The PDK used here is IHP SG13G2 with a modified .lib file: the timing, capacitance and power values were changed, while the .lef, .gds and wire RC files are unchanged. All results below are for the modified .lib, and differ from what the original PDK gives.

`src/rtl/dmem_resp_if.sv`:
```
// Data-memory request/response bundle between processor and dmem_resp.
// Ports: memwrite/memread/dataadr/writedata in; readdata/ready/flags out.
interface dmem_resp_if;
  logic        memwrite;
  logic        memread;
  logic [31:0] dataadr;
  logic [31:0] writedata;
  logic [31:0] readdata;
  logic        ready;
  logic        misalign;
  logic        pass;
  logic        fail;

  modport master (
    output memwrite,
    output memread,
    output dataadr,
    output writedata,
    input  readdata,
    input  ready,
    input  misalign,
    input  pass,
    input  fail
  );

  modport slave (
    input  memwrite,
    input  memread,
    input  dataadr,
    input  writedata,
    output readdata,
    output ready,
    output misalign,
    output pass,
    output fail
  );
endinterface

```
`src/rtl/dmem_resp.sv`:
```
// Wait-stated word memory with a ready pulse and sticky write checker.
// Ports: clk, reset (async active-low), bus (dmem_resp_if.slave).
// Define DMEM_RESP_CHECK_EN to build the pass/fail checker.
module dmem_resp #(
  parameter int unsigned WORDS    = 64,
  parameter int unsigned WAIT     = 2,
  parameter logic [31:0] CHK_ADDR = 32'd84,
  parameter logic [31:0] CHK_DATA = 32'd7,
  parameter logic [31:0] IGN_ADDR = 32'd80
) (
  input logic         clk,
  input logic         reset,
  dmem_resp_if.slave  bus
);

  localparam int unsigned IW = $clog2(WORDS);
  localparam logic [3:0] CNT_INIT = 4'(WAIT - 1);

  typedef enum logic [1:0] {
    S_IDLE = 2'd0,
    S_WAIT = 2'd1,
    S_RESP = 2'd2
  } state_t;

  state_t          state;
  state_t          nstate;
  logic [3:0]      cnt;
  logic            op_wr;
  logic            op_mis;
  logic [IW-1:0]   idx;
  logic [31:0]     wdata;
  logic            mis_q;
  logic [31:0]     mem [WORDS];

  logic            req;
  logic            mis_in;
  logic            commit;

  assign req    = bus.memwrite | bus.memread;
  assign mis_in = |bus.dataadr[1:0];
  assign commit = (state == S_RESP) & op_wr & ~op_mis;

  always_ff @(posedge clk or negedge reset) begin
    if (!reset) state <= S_IDLE;
    else        state <= nstate;
  end

  always_comb begin
    nstate = state;
    unique case (state)
      S_IDLE: if (req) nstate = S_WAIT;
      S_WAIT: if (cnt == 4'd0) nstate = S_RESP;
      S_RESP: nstate = S_IDLE;
      default: nstate = S_IDLE;
    endcase
  end

  always_comb begin
    bus.ready    = 1'b0;
    bus.readdata = 32'd0;
    if (state == S_RESP) begin
      bus.ready = 1'b1;
      if (!op_wr && !op_mis) bus.readdata = mem[idx];
    end
  end

  // Request is captured only in IDLE; the bus may change freely afterwards.
  always_ff @(posedge clk or negedge reset) begin
    if (!reset) begin
      cnt    <= 4'd0;
      op_wr  <= 1'b0;
      op_mis <= 1'b0;
      idx    <= '0;
      wdata  <= 32'd0;
      mis_q  <= 1'b0;
    end else begin
      unique case (state)
        S_IDLE: begin
          if (req) begin
            cnt    <= CNT_INIT;
            op_wr  <= bus.memwrite;
            op_mis <= mis_in;
            idx    <= bus.dataadr[IW+1:2];
            wdata  <= bus.writedata;
            if (mis_in) mis_q <= 1'b1;
          end
        end
        S_WAIT: begin
          if (cnt != 4'd0) cnt <= cnt - 4'd1;
        end
        default: ;
      endcase
    end
  end

  // Array is not reset; a reset forces IDLE so an abandoned write never lands.
  always_ff @(posedge clk) begin
    if (commit) mem[idx] <= wdata;
  end

  assign bus.misalign = mis_q;

`ifdef DMEM_RESP_CHECK_EN
  logic [31:0] addr_q;
  logic        pass_q;
  logic        fail_q;

  always_ff @(posedge clk or negedge reset) begin
    if (!reset)                   addr_q <= 32'd0;
    else if (state == S_IDLE && req) addr_q <= bus.dataadr;
  end

  always_ff @(posedge clk or negedge reset) begin
    if (!reset) begin
      pass_q <= 1'b0;
      fail_q <= 1'b0;
    end else if (commit) begin
      if (addr_q == CHK_ADDR) begin
        if (wdata == CHK_DATA) pass_q <= 1'b1;
        else                   fail_q <= 1'b1;
      end else if (addr_q != IGN_ADDR) begin
        fail_q <= 1'b1;
      end
    end
  end

  assign bus.pass = pass_q;
  assign bus.fail = fail_q;
`else
  logic unused_adr;
  assign unused_adr = ^bus.dataadr[31:IW+2];
  assign bus.pass   = 1'b0;
  assign bus.fail   = 1'b0;
`endif

endmodule
```
`src/flat_wrapper.sv`:
```
// flat-port wrapper written by rule: the top's interface ports become plain ports
module dmem_resp_flat 
#(
  parameter int unsigned WORDS    = 64,
  parameter int unsigned WAIT     = 2,
  parameter logic [31:0] CHK_ADDR = 32'd84,
  parameter logic [31:0] CHK_DATA = 32'd7,
  parameter logic [31:0] IGN_ADDR = 32'd80
)
  (clk, reset, bus_memwrite, bus_memread, bus_dataadr, bus_writedata, bus_readdata, bus_ready, bus_misalign, bus_pass, bus_fail);
  dmem_resp_if bus_i ();
  input logic clk;
  input logic reset;
  input wire logic [$bits(bus_i.memwrite)-1:0] bus_memwrite;
  input wire logic [$bits(bus_i.memread)-1:0] bus_memread;
  input wire logic [$bits(bus_i.dataadr)-1:0] bus_dataadr;
  input wire logic [$bits(bus_i.writedata)-1:0] bus_writedata;
  output wire logic [$bits(bus_i.readdata)-1:0] bus_readdata;
  output wire logic [$bits(bus_i.ready)-1:0] bus_ready;
  output wire logic [$bits(bus_i.misalign)-1:0] bus_misalign;
  output wire logic [$bits(bus_i.pass)-1:0] bus_pass;
  output wire logic [$bits(bus_i.fail)-1:0] bus_fail;
  assign bus_i.memwrite = bus_memwrite;
  assign bus_i.memread = bus_memread;
  assign bus_i.dataadr = bus_dataadr;
  assign bus_i.writedata = bus_writedata;
  assign bus_readdata = bus_i.readdata;
  assign bus_ready = bus_i.ready;
  assign bus_misalign = bus_i.misalign;
  assign bus_pass = bus_i.pass;
  assign bus_fail = bus_i.fail;
  dmem_resp #(.WORDS(WORDS), .WAIT(WAIT), .CHK_ADDR(CHK_ADDR), .CHK_DATA(CHK_DATA), .IGN_ADDR(IGN_ADDR)) u_core (.clk(clk), .reset(reset), .bus(bus_i));
endmodule
```
`config.mk`:
```
export PLATFORM = ihp-sg13g2
export DESIGN_NAME = dmem_resp_flat
export DESIGN_NICKNAME = d
export VERILOG_FILES = /design/src/rtl/dmem_resp_if.sv /design/src/rtl/dmem_resp.sv /design/src/flat_wrapper.sv
export SDC_FILE = /design/constraint.sdc
export NUM_CORES = 2
export LEC_CHECK = 0
export ABC_AREA = 1
export BUFFER_PORTS_ARGS = -buffer_cell sg13g2_buf_2
export CORE_UTILIZATION = 41
export CTS_CLUSTER_DIAMETER = 60
export DETAILED_ROUTE_END_ITERATION = 12
export LIB_FILES = /design/modified/sg13g2_stdcell_typ_1p20V_25C.lib
export PLACE_DENSITY_LB_ADDON = 0.25
export SYNTH_ARGS = -nofsm -noshare
export SYNTH_HDL_FRONTEND = slang
export SYNTH_SLANG_ARGS = --single-unit
```
`constraint.sdc`:
```
create_clock -name clk -period 4.7 [get_ports clk]
set_input_delay 0.47 -clock clk [delete_from_list [all_inputs] [get_ports clk]]
set_output_delay 0.47 -clock clk [all_outputs]
set_load 0.02 [all_outputs]
```
`ihp-sg13g2_excerpts/config.mk`:
```
# Some lines of ihp-sg13g2/config.mk
# A value set with ?= is a default, which the design's own settings replace.
export DONT_USE_CELLS += \
sg13g2_lgcp_1 \
sg13g2_sighold \
sg13g2_slgcp_1 \
sg13g2_dfrbp_2
export CORE_MARGIN ?= 17.5
export PLACE_DENSITY ?= 0.65
export MIN_ROUTING_LAYER    ?= Metal2
export MAX_ROUTING_LAYER    ?= Metal5
```
`ihp-sg13g2_excerpts/tech.lef`:
```
# Some lines of ihp-sg13g2/lef/sg13g2_tech.lef
LAYER Metal1
  TYPE ROUTING ;
  DIRECTION HORIZONTAL ;
  PITCH 0.42 ;
  WIDTH 0.16 ;
END Metal1
LAYER Metal2
  TYPE ROUTING ;
  DIRECTION VERTICAL ;
  PITCH 0.48 ;
  WIDTH 0.20 ;
END Metal2
LAYER Metal3
  TYPE ROUTING ;
  DIRECTION HORIZONTAL ;
  PITCH 0.42 ;
  WIDTH 0.20 ;
END Metal3
LAYER Metal4
  TYPE ROUTING ;
  DIRECTION VERTICAL ;
  PITCH 0.48 ;
  WIDTH 0.20 ;
END Metal4
LAYER Metal5
  TYPE ROUTING ;
  DIRECTION HORIZONTAL ;
  PITCH 0.42 ;
  WIDTH 0.20 ;
END Metal5
# Some lines of ihp-sg13g2/lef/sg13g2_stdcell.lef
SITE CoreSite
  CLASS CORE ;
  SIZE 0.48 BY 3.78 ;
END CoreSite
```
`ihp-sg13g2_excerpts/setRC.tcl`:
```
# Some lines of ihp-sg13g2/setRC.tcl
# kohm/um and pF/um, for estimates until the routed wires are extracted.
set_layer_rc -layer Metal2 -resistance 2.53519E-03 -capacitance 1.69121E-04
set_layer_rc -layer Metal3 -resistance 1.54329E-03 -capacitance 1.82832E-04
set_layer_rc -layer Metal4 -resistance 6.31424E-04 -capacitance 1.66454E-04
set_layer_rc -layer Metal5 -resistance 6.84051E-04 -capacitance 8.57431E-05
set_wire_rc -signal -resistance 2.07259E-03 -capacitance 1.73072E-04
set_wire_rc -clock -resistance 2.48603E-03 -capacitance 1.44812E-04
```
`ihp-sg13g2_excerpts/modified/cells.lib`:
```
/* modified .lib: these are not the original PDK's values */
/* An excerpt, not the whole library; the values are the modified ones that the flow read. Cells:
   for some kinds of gate, the type with the most instances after synthesis. It also covers part of
   the worst setup path after synthesis. Some of that path's arcs have their delay table, with only
   the index points near the path's slews and loads. Further tables are examples, with their first
   few index points only. Everything else is left out. */
/* /design/modified/sg13g2_stdcell_typ_1p20V_25C.lib (modified) */
library (sg13g2_stdcell_typ_1p20V_25C) {
  delay_model : table_lookup;
  capacitive_load_unit (1,pf);
  leakage_power_unit : "1pW";
  time_unit : "1ns";
  voltage_unit : "1V";
  input_threshold_pct_fall : 50;
  input_threshold_pct_rise : 50;
  nom_voltage : 1.2;
  output_threshold_pct_fall : 50;
  output_threshold_pct_rise : 50;
  slew_lower_threshold_pct_fall : 20;
  slew_lower_threshold_pct_rise : 20;
  slew_upper_threshold_pct_fall : 80;
  slew_upper_threshold_pct_rise : 80;
  power_lut_template (POWER_7x7ds1) {
    variable_1 : input_transition_time;
    variable_2 : total_output_net_capacitance;
  }
  lu_table_template (TIMING_DELAY_7x7ds1) {
    variable_1 : input_net_transition;
    variable_2 : total_output_net_capacitance;
  }
  power_lut_template (passive_POWER_7x1ds1) {
    variable_1 : input_transition_time;
  }
  cell (sg13g2_a21oi_1) {
    area : 9.072;
    cell_leakage_power : 74.41;
    pin (Y) {
      direction : "output";
      function : "!((A1*A2)+B1)";
      timing () {
        related_pin : "A1";
        timing_sense : negative_unate;
        timing_type : combinational;
        cell_rise (TIMING_DELAY_7x7ds1) {
          index_1 ("0.0186, 0.0966");
          index_2 ("0.001, 0.0234");
          values ( \
            "0.0478484, 0.182277", \
            "0.0741008, 0.215385" \
          );
        }
      }
    }
    pin (A1) {
      direction : "input";
      capacitance : 0.00256183;
    }
    pin (A2) {
      direction : "input";
      capacitance : 0.00259207;
    }
    pin (B1) {
      direction : "input";
      capacitance : 0.00244655;
    }
  }
  cell (sg13g2_buf_16) {
    area : 45.36;
    cell_leakage_power : 1011.33;
    pin (X) {
      direction : "output";
      function : "A";
      timing () {
        related_pin : "A";
        timing_sense : positive_unate;
        timing_type : combinational;
        cell_rise (TIMING_DELAY_7x7ds1) {
          index_1 ("0.0186, 0.0966");
          index_2 ("0.001, 0.3744, 0.624");
          values ( \
            "0.0861932, 0.200111, 0.267965", \
            "0.144159, 0.259915, 0.327626" \
          );
        }
      }
    }
    pin (A) {
      direction : "input";
      capacitance : 0.0122759;
    }
  }
  cell (sg13g2_dfrbpq_1) {
    area : 48.9888;
    cell_leakage_power : 260.363;
    pin (Q) {
      direction : "output";
      function : "IQ";
      timing () {
        related_pin : "CLK";
        timing_sense : non_unate;
        timing_type : rising_edge;
        cell_rise (TIMING_DELAY_7x7ds1) {
          index_1 ("0.0186, 0.0966");
          index_2 ("0.001, 0.0234, 0.039");
          values ( \
            "0.187574, 0.265867, 0.317846", \
            "0.23266, 0.311642, 0.363761" \
          );
        }
      }
    }
    pin (CLK) {
      direction : "input";
      capacitance : 0.00290816;
      internal_power () {
        rise_power (passive_POWER_7x1ds1) {
          index_1 ("0.0186, 0.0966, 0.174");
          values ( \
            "0.00905838, 0.00874161, 0.00876326" \
          );
        }
      }
    }
    pin (D) {
      direction : "input";
      capacitance : 0.0014906;
    }
    pin (RESET_B) {
      direction : "input";
      capacitance : 0.00534099;
    }
    ff (IQ,IQN) {
      clear : "RESET_B'";
      clocked_on : "CLK";
      next_state : "D";
    }
  }
  cell (sg13g2_inv_1) {
    area : 5.4432;
    cell_leakage_power : 49.1425;
    pin (Y) {
      direction : "output";
      function : "!(A)";
      timing () {
        related_pin : "A";
        timing_sense : negative_unate;
        timing_type : combinational;
        cell_rise (TIMING_DELAY_7x7ds1) {
          index_1 ("0.0186, 0.0966");
          index_2 ("0.001, 0.0234");
          values ( \
            "0.0234438, 0.0967825", \
            "0.0454101, 0.145212" \
          );
        }
      }
    }
    pin (A) {
      direction : "input";
      capacitance : 0.0030395;
    }
  }
  cell (sg13g2_nand2_1) {
    area : 7.2576;
    cell_leakage_power : 60.1217;
    pin (Y) {
      direction : "output";
      function : "!(A*B)";
      timing () {
        related_pin : "A";
        timing_sense : negative_unate;
        timing_type : combinational;
        cell_rise (TIMING_DELAY_7x7ds1) {
          index_1 ("0.0186, 0.0966");
          index_2 ("0.001, 0.0234, 0.039");
          values ( \
            "0.0254442, 0.0972835, 0.145708", \
            "0.0489503, 0.145055, 0.195206" \
          );
        }
      }
      internal_power () {
        related_pin : "B";
        rise_power (POWER_7x7ds1) {
          index_1 ("0.0186, 0.0966, 0.174");
          index_2 ("0.001, 0.0234");
          values ( \
            "0.00145779, 0.00156805", \
            "0.00134379, 0.00146632", \
            "0.00143073, 0.00142023" \
          );
        }
      }
    }
    pin (A) {
      direction : "input";
      capacitance : 0.00291479;
    }
    pin (B) {
      direction : "input";
      capacitance : 0.0030079;
    }
  }
  cell (sg13g2_nor2_1) {
    area : 7.2576;
    cell_leakage_power : 48.9249;
    pin (Y) {
      direction : "output";
      function : "!(A+B)";
      timing () {
        related_pin : "A";
        timing_sense : negative_unate;
        timing_type : combinational;
        cell_fall (TIMING_DELAY_7x7ds1) {
          index_1 ("0.0186, 0.0966");
          index_2 ("0.001, 0.0234");
          values ( \
            "0.0316852, 0.096591", \
            "0.0648102, 0.155291" \
          );
        }
      }
    }
    pin (A) {
      direction : "input";
      capacitance : 0.00231092;
    }
    pin (B) {
      direction : "input";
      capacitance : 0.00221849;
    }
  }
  cell (sg13g2_o21ai_1) {
    area : 9.072;
    cell_leakage_power : 74.7176;
    pin (Y) {
      direction : "output";
      function : "!((A1+A2)*B1)";
      timing () {
        related_pin : "A1";
        timing_sense : negative_unate;
        timing_type : combinational;
        cell_rise (TIMING_DELAY_7x7ds1) {
          index_1 ("0.0186, 0.0966, 0.174");
          index_2 ("0.001, 0.0234, 0.039");
          values ( \
            "0.113631, 0.380166, 0.562673", \
            "0.162092, 0.435254, 0.618242", \
            "0.193603, 0.4824, 0.666058" \
          );
        }
      }
      internal_power () {
        related_pin : "B1";
        rise_power (POWER_7x7ds1) {
          index_1 ("0.0186, 0.0966, 0.174");
          index_2 ("0.001, 0.0234, 0.039");
          values ( \
            "0.0025029, 0.00326191, 0.00325064", \
            "0.00227624, 0.00291308, 0.00297067", \
            "0.00249538, 0.00269929, 0.00290081" \
          );
        }
      }
    }
    pin (A1) {
      direction : "input";
      capacitance : 0.00256238;
    }
    pin (A2) {
      direction : "input";
      capacitance : 0.00253886;
    }
    pin (B1) {
      direction : "input";
      capacitance : 0.00243932;
    }
  }
  cell (sg13g2_tiehi) {
    area : 7.2576;
    cell_leakage_power : 26.7104;
    pin (L_HI) {
      direction : "output";
      function : "1";
    }
  }
}
```
Results with the modified .lib:
# Use of the excerpt's cells after synthesis
# synth_cell_usage
cell	n	area_um2
nand2_1	5019	36425.9
dfrbpq_1	2095	102631.5
o21ai_1	2051	18606.7
nor2_1	624	4528.7
buf_16	321	14560.6
a21oi_1	74	671.3
inv_1	42	228.6
tiehi	1	7.3
types not in the excerpt (18)	1676	19615.4
all cells	11903	197276.0

# Cell delays on the worst setup path before layout
# OpenSTA, ideal clock, no wires.
# synth_launch
path_kind	reg-to-output
launch_clk_at_ns	0.0000
# synth_arcs
cell	arc	edge_in_out	in_slew_ns	output_load_pF	cell_delay_ns	out_arrival_ns
dfrbpq_1	CLK->Q	rise->rise	0.0000	0.0125	0.2169	0.2169
buf_16	A->X	rise->rise	0.0735	0.0401	0.1390	0.3559
nand2_2	B->Y	rise->fall	0.0406	0.0043	0.0535	0.4094
nor2b_1	A->Y	fall->rise	0.0326	0.0063	0.0897	0.4991
buf_8	A->X	rise->rise	0.0912	0.0209	0.1524	0.6515
buf_8	A->X	rise->rise	0.0420	0.0334	0.1231	0.7746
buf_8	A->X	rise->rise	0.0477	0.0376	0.1300	0.9046
buf_8	A->X	rise->rise	0.0512	0.0296	0.1277	1.0324
nand2_1	A->Y	rise->fall	0.0456	0.0029	0.0520	1.0844
nand2_1	A->Y	fall->rise	0.0383	0.0023	0.0359	1.1202
nor2_1	A->Y	rise->fall	0.0368	0.0029	0.0454	1.1656
nand2_1	B->Y	fall->rise	0.0298	0.0030	0.0403	1.2059
nand2_1	A->Y	rise->fall	0.0310	0.0029	0.0470	1.2528
nand2_1	B->Y	fall->rise	0.0584	0.0023	0.0490	1.3019
nor2_1	B->Y	rise->fall	0.0347	0.0026	0.0382	1.3401
a21oi_1	A1->Y	fall->rise	0.0274	0.0200	0.1655	1.5056
# synth_path_end
arrival_ns	1.5056
required_ns	4.2300
setup_slack_ns	2.7244

Results with the modified .lib:
==> impl_metrics.toml <==
[global_route]
grt_max_degree = 17
grt_use_metal3_pct = 19.5
track_usage_pct = 11.0
grt_pass1_wl_mm = 669
busiest_layer = "Metal2"
antenna_found_initial = 13
gr-total-overflow = 0
grt_pass1_vias = 84400
metal4_usage_pct = 0.201
grt_use_metal2_pct = 24.6

[sta]
setup_viol = 0
max_freq_ghz = 0.232
drv_fanout = 5
worst_pin_slew_ps = 973
fin_crit_ps = 4310
finalMaxSlewViolations = 0
rsz0062_at_grt = "true"
slew_headroom_pct = 61.2
hold_viol = 0
finalClockSkew_ps = 24.9
finalCritPeriodShare_pct = 91.7

[detailed_routing]
finalWirelength_mm = 470
drtIter0Drc = 4859
ant_nets = 0
wl_metal2_mm = 223
wl_per_cell_microns = 30.9
wl_metal3_mm = 226
wl_metal4_mm = 18.3
vias = 85500
avgViaCountPerCell = 5.63
dr.pass1.iters = 7
drc = 0

[yosys]
syn_inst = 11900
ys_types = 26
seq_area_frac_synth_pct = 52.0
synth_warnings = 1
ys_ff_latch = 2095
synth-compound-area-share_pct = 9.78
ys.flop_type = "dfrbpq_1"
yosys.area_share.simple_pct = 24.7
synth-xor-area-share_pct = 0
synthMuxAreaShare_pct = 0
syn_area_per_cell_sq_um = 16.6
synth_comb_area_leader = "simple AND/OR/NAND/NOR gates"
synthesis.area_sq_um = 197000

[final_layout]
fin_nets = 15100
num-fill-cells = 28700
final_cell_mix = "nand2_1 (5,012), dfrbpq_1 (2,095), o21ai_1 (2,051)"
fin_area_sq_um = 222000
syn_to_final_growth_pct = 12.7
drive_above_1_share_pct = 6.71
layout_commonest_cell = "nand2_1"

[clock_network]
clkSinkCount = 2095
numCtsBuffers = 401
cts_tree = "built"
cts-htree-levels = 6
clk_pin_slew_worst_paths_ps = 40
cts_root_buf = "buf_16"
max-clock-path-buffers = 4
clk_latency_ps = 710

[floorplan]
die_area_sq_um = 531000
fp-row-count = 183
core_area_sq_um = 479000
die_h_microns = 729
start_util_pct = 41.1
die_w_microns = 729
n_tap_cell = 0
pin_count = 104

[placement]
routabilityCongestion = 0.481
portBuffers = 77
place_hpwl_mm = 363
dpl_cell_area_sq_um = 199000

[min_path]
holdPathEnd = "u_core.state[1]"
min_from = "u_core.cnt[3]"
hold_depth = 1
hold_path_class = "register to register"

[worst_setup_path]
crit_arrival_ps = 3840
required_ps = 4230
crit_fanout = 8
worst_setup_path_end_kind = "output port"
reg2reg_to = "u_core.mem[62][12]"
r2r_start = "u_core.idx[1]"
regToRegSetupSlack_ps = 870
rr_worst_depth = 11
critPathLaunchType = "register"
path_class = "register to output port"

[pwr]
vdd.ir_drop.worst_v = 0.0110
power_w = 0.0473
p_leak_nw = 8390
p_per_area_nw_per_um2 = 213

[status]
failed_checks = "max-fanout violations"
outcome = "finished with violations"

[flow_run]
maxCapViolCount = 0
## cell usage after synthesis (2+ instances only)
master | count | area (sq um)
nand2b_1 | 2 | 18.1
buf_1 | 247 | 1790
a21oi_1 | 74 | 671
nor2b_2 | 10 | 127
nand3_1 | 749 | 6790
nor3_1 | 10 | 90.7
buf_8 | 202 | 4760
nand2_2 | 63 | 686
inv_2 | 3 | 21.8
inv_1 | 42 | 229
nor3_2 | 5 | 81.6
o21ai_1 | 2051 | 18600
dfrbpq_1 | 2095 | 103000
buf_16 | 321 | 14600
nand2_1 | 5019 | 36400
nor2_1 | 624 | 4530
buf_4 | 318 | 4620
buf_2 | 58 | 526
inv_4 | 3 | 32.7
## logic make-up after synthesis
group | Yosys count
and+or+nand+nor | 6485
AOI/OAI and AO/OA | 2127
DFF | 2095
buffers and inverters | 1194
other | 2
## worst max-delay path, stage by stage (launching register included)
cell	delay, ps
dfrbpq_1	380
nor2_1	220
buf_8	250
buf_1	320
buf_1	320
nand3_1	90
nand2_1	80
nor2_1	90
nand2_1	130
nand2_1	130
nand2_1	160
nor2_1	500
a21oi_1	240
buf_2	230
## layout make-up
class                           instances  area, sq um  share of cell area (%)
Sequential cell                      2095       103000                    46.2
Multi-Input combinational cell       8612        68300                    30.7
Clock buffer                          483        20800                    9.37
Tie cell                             2050        14900                    6.69
Timing Repair Buffer                 1785        14500                    6.52
Clock inverter                        102          836                   0.376
Inverter                               48          283                   0.127
Antenna cell                           10         54.4                  0.0245
## worst max-delay path by stage
stage,startpoint,end,slack (ps),cells past startpoint
final,u_core.idx[1],bus_readdata[1],390,13
after global routing,u_core.idx[0],bus_readdata[8],-30,16
after CTS,u_core.idx[0],bus_readdata[15],6,14
after detailed placement,u_core.idx[2],bus_readdata[18],190,14
after global placement,u_core.idx[2],bus_readdata[18],220,14
after floorplan,u_core.idx[1],bus_readdata[19],2720,15
## metal layers
metal,vias to the layer above,share of wire [%]
Metal1,44200,-
Metal2,39400,48
Metal4,43,3.9
Metal5,-,0.43
Metal3,1815,48
## metrics by stage
step / setup TNS [ps] / cells / setup slack [ps] / util, % / hold slack [ps]
6_report: 0 / 15200 / 392 / 46.4 / 309
5_1_grt: -92.7 / 15200 / -34.2 / 46.3 / 280
3_5_place_dp: 0 / 14500 / 195 / 41.5 / 295
4_1_cts: 0 / 15200 / 5.95 / 46.2 / 309
2_1_floorplan: 0 / 14000 / 2720 / - / 289
3_3_place_gp: 0 / 14500 / 217 / 41.5 / 297
## report_power, final
part / internal (W) / total [W] / switching (W)
sequential: 0.0214 / 0.0218 / 0.000467
clock: 0.0112 / 0.0172 / 0.00600
combinational: 0.00158 / 0.00826 / 0.00668
total: 0.0341 / 0.0473 / 0.0131
## repair_timing
item,CTS,global route
endpoints found under the hold margin,41,0
hold buffers,41,0
endpoints found under the setup margin,32,32
pin swaps,6,3
cloned,0,0
setup buffers,14,6
resized for setup,110,145
## state kept, by name (all words and copies together), names as in the netlist
signal and count:
u_core.wdata 32, u_core.idx 6, u_core.bus.misalign 1, u_core.cnt 4
u_core.op_wr 1, u_core.op_mis 1, u_core.mem 2048, u_core.state 2
No activity file was read; power rests on OpenSTA's default activity.
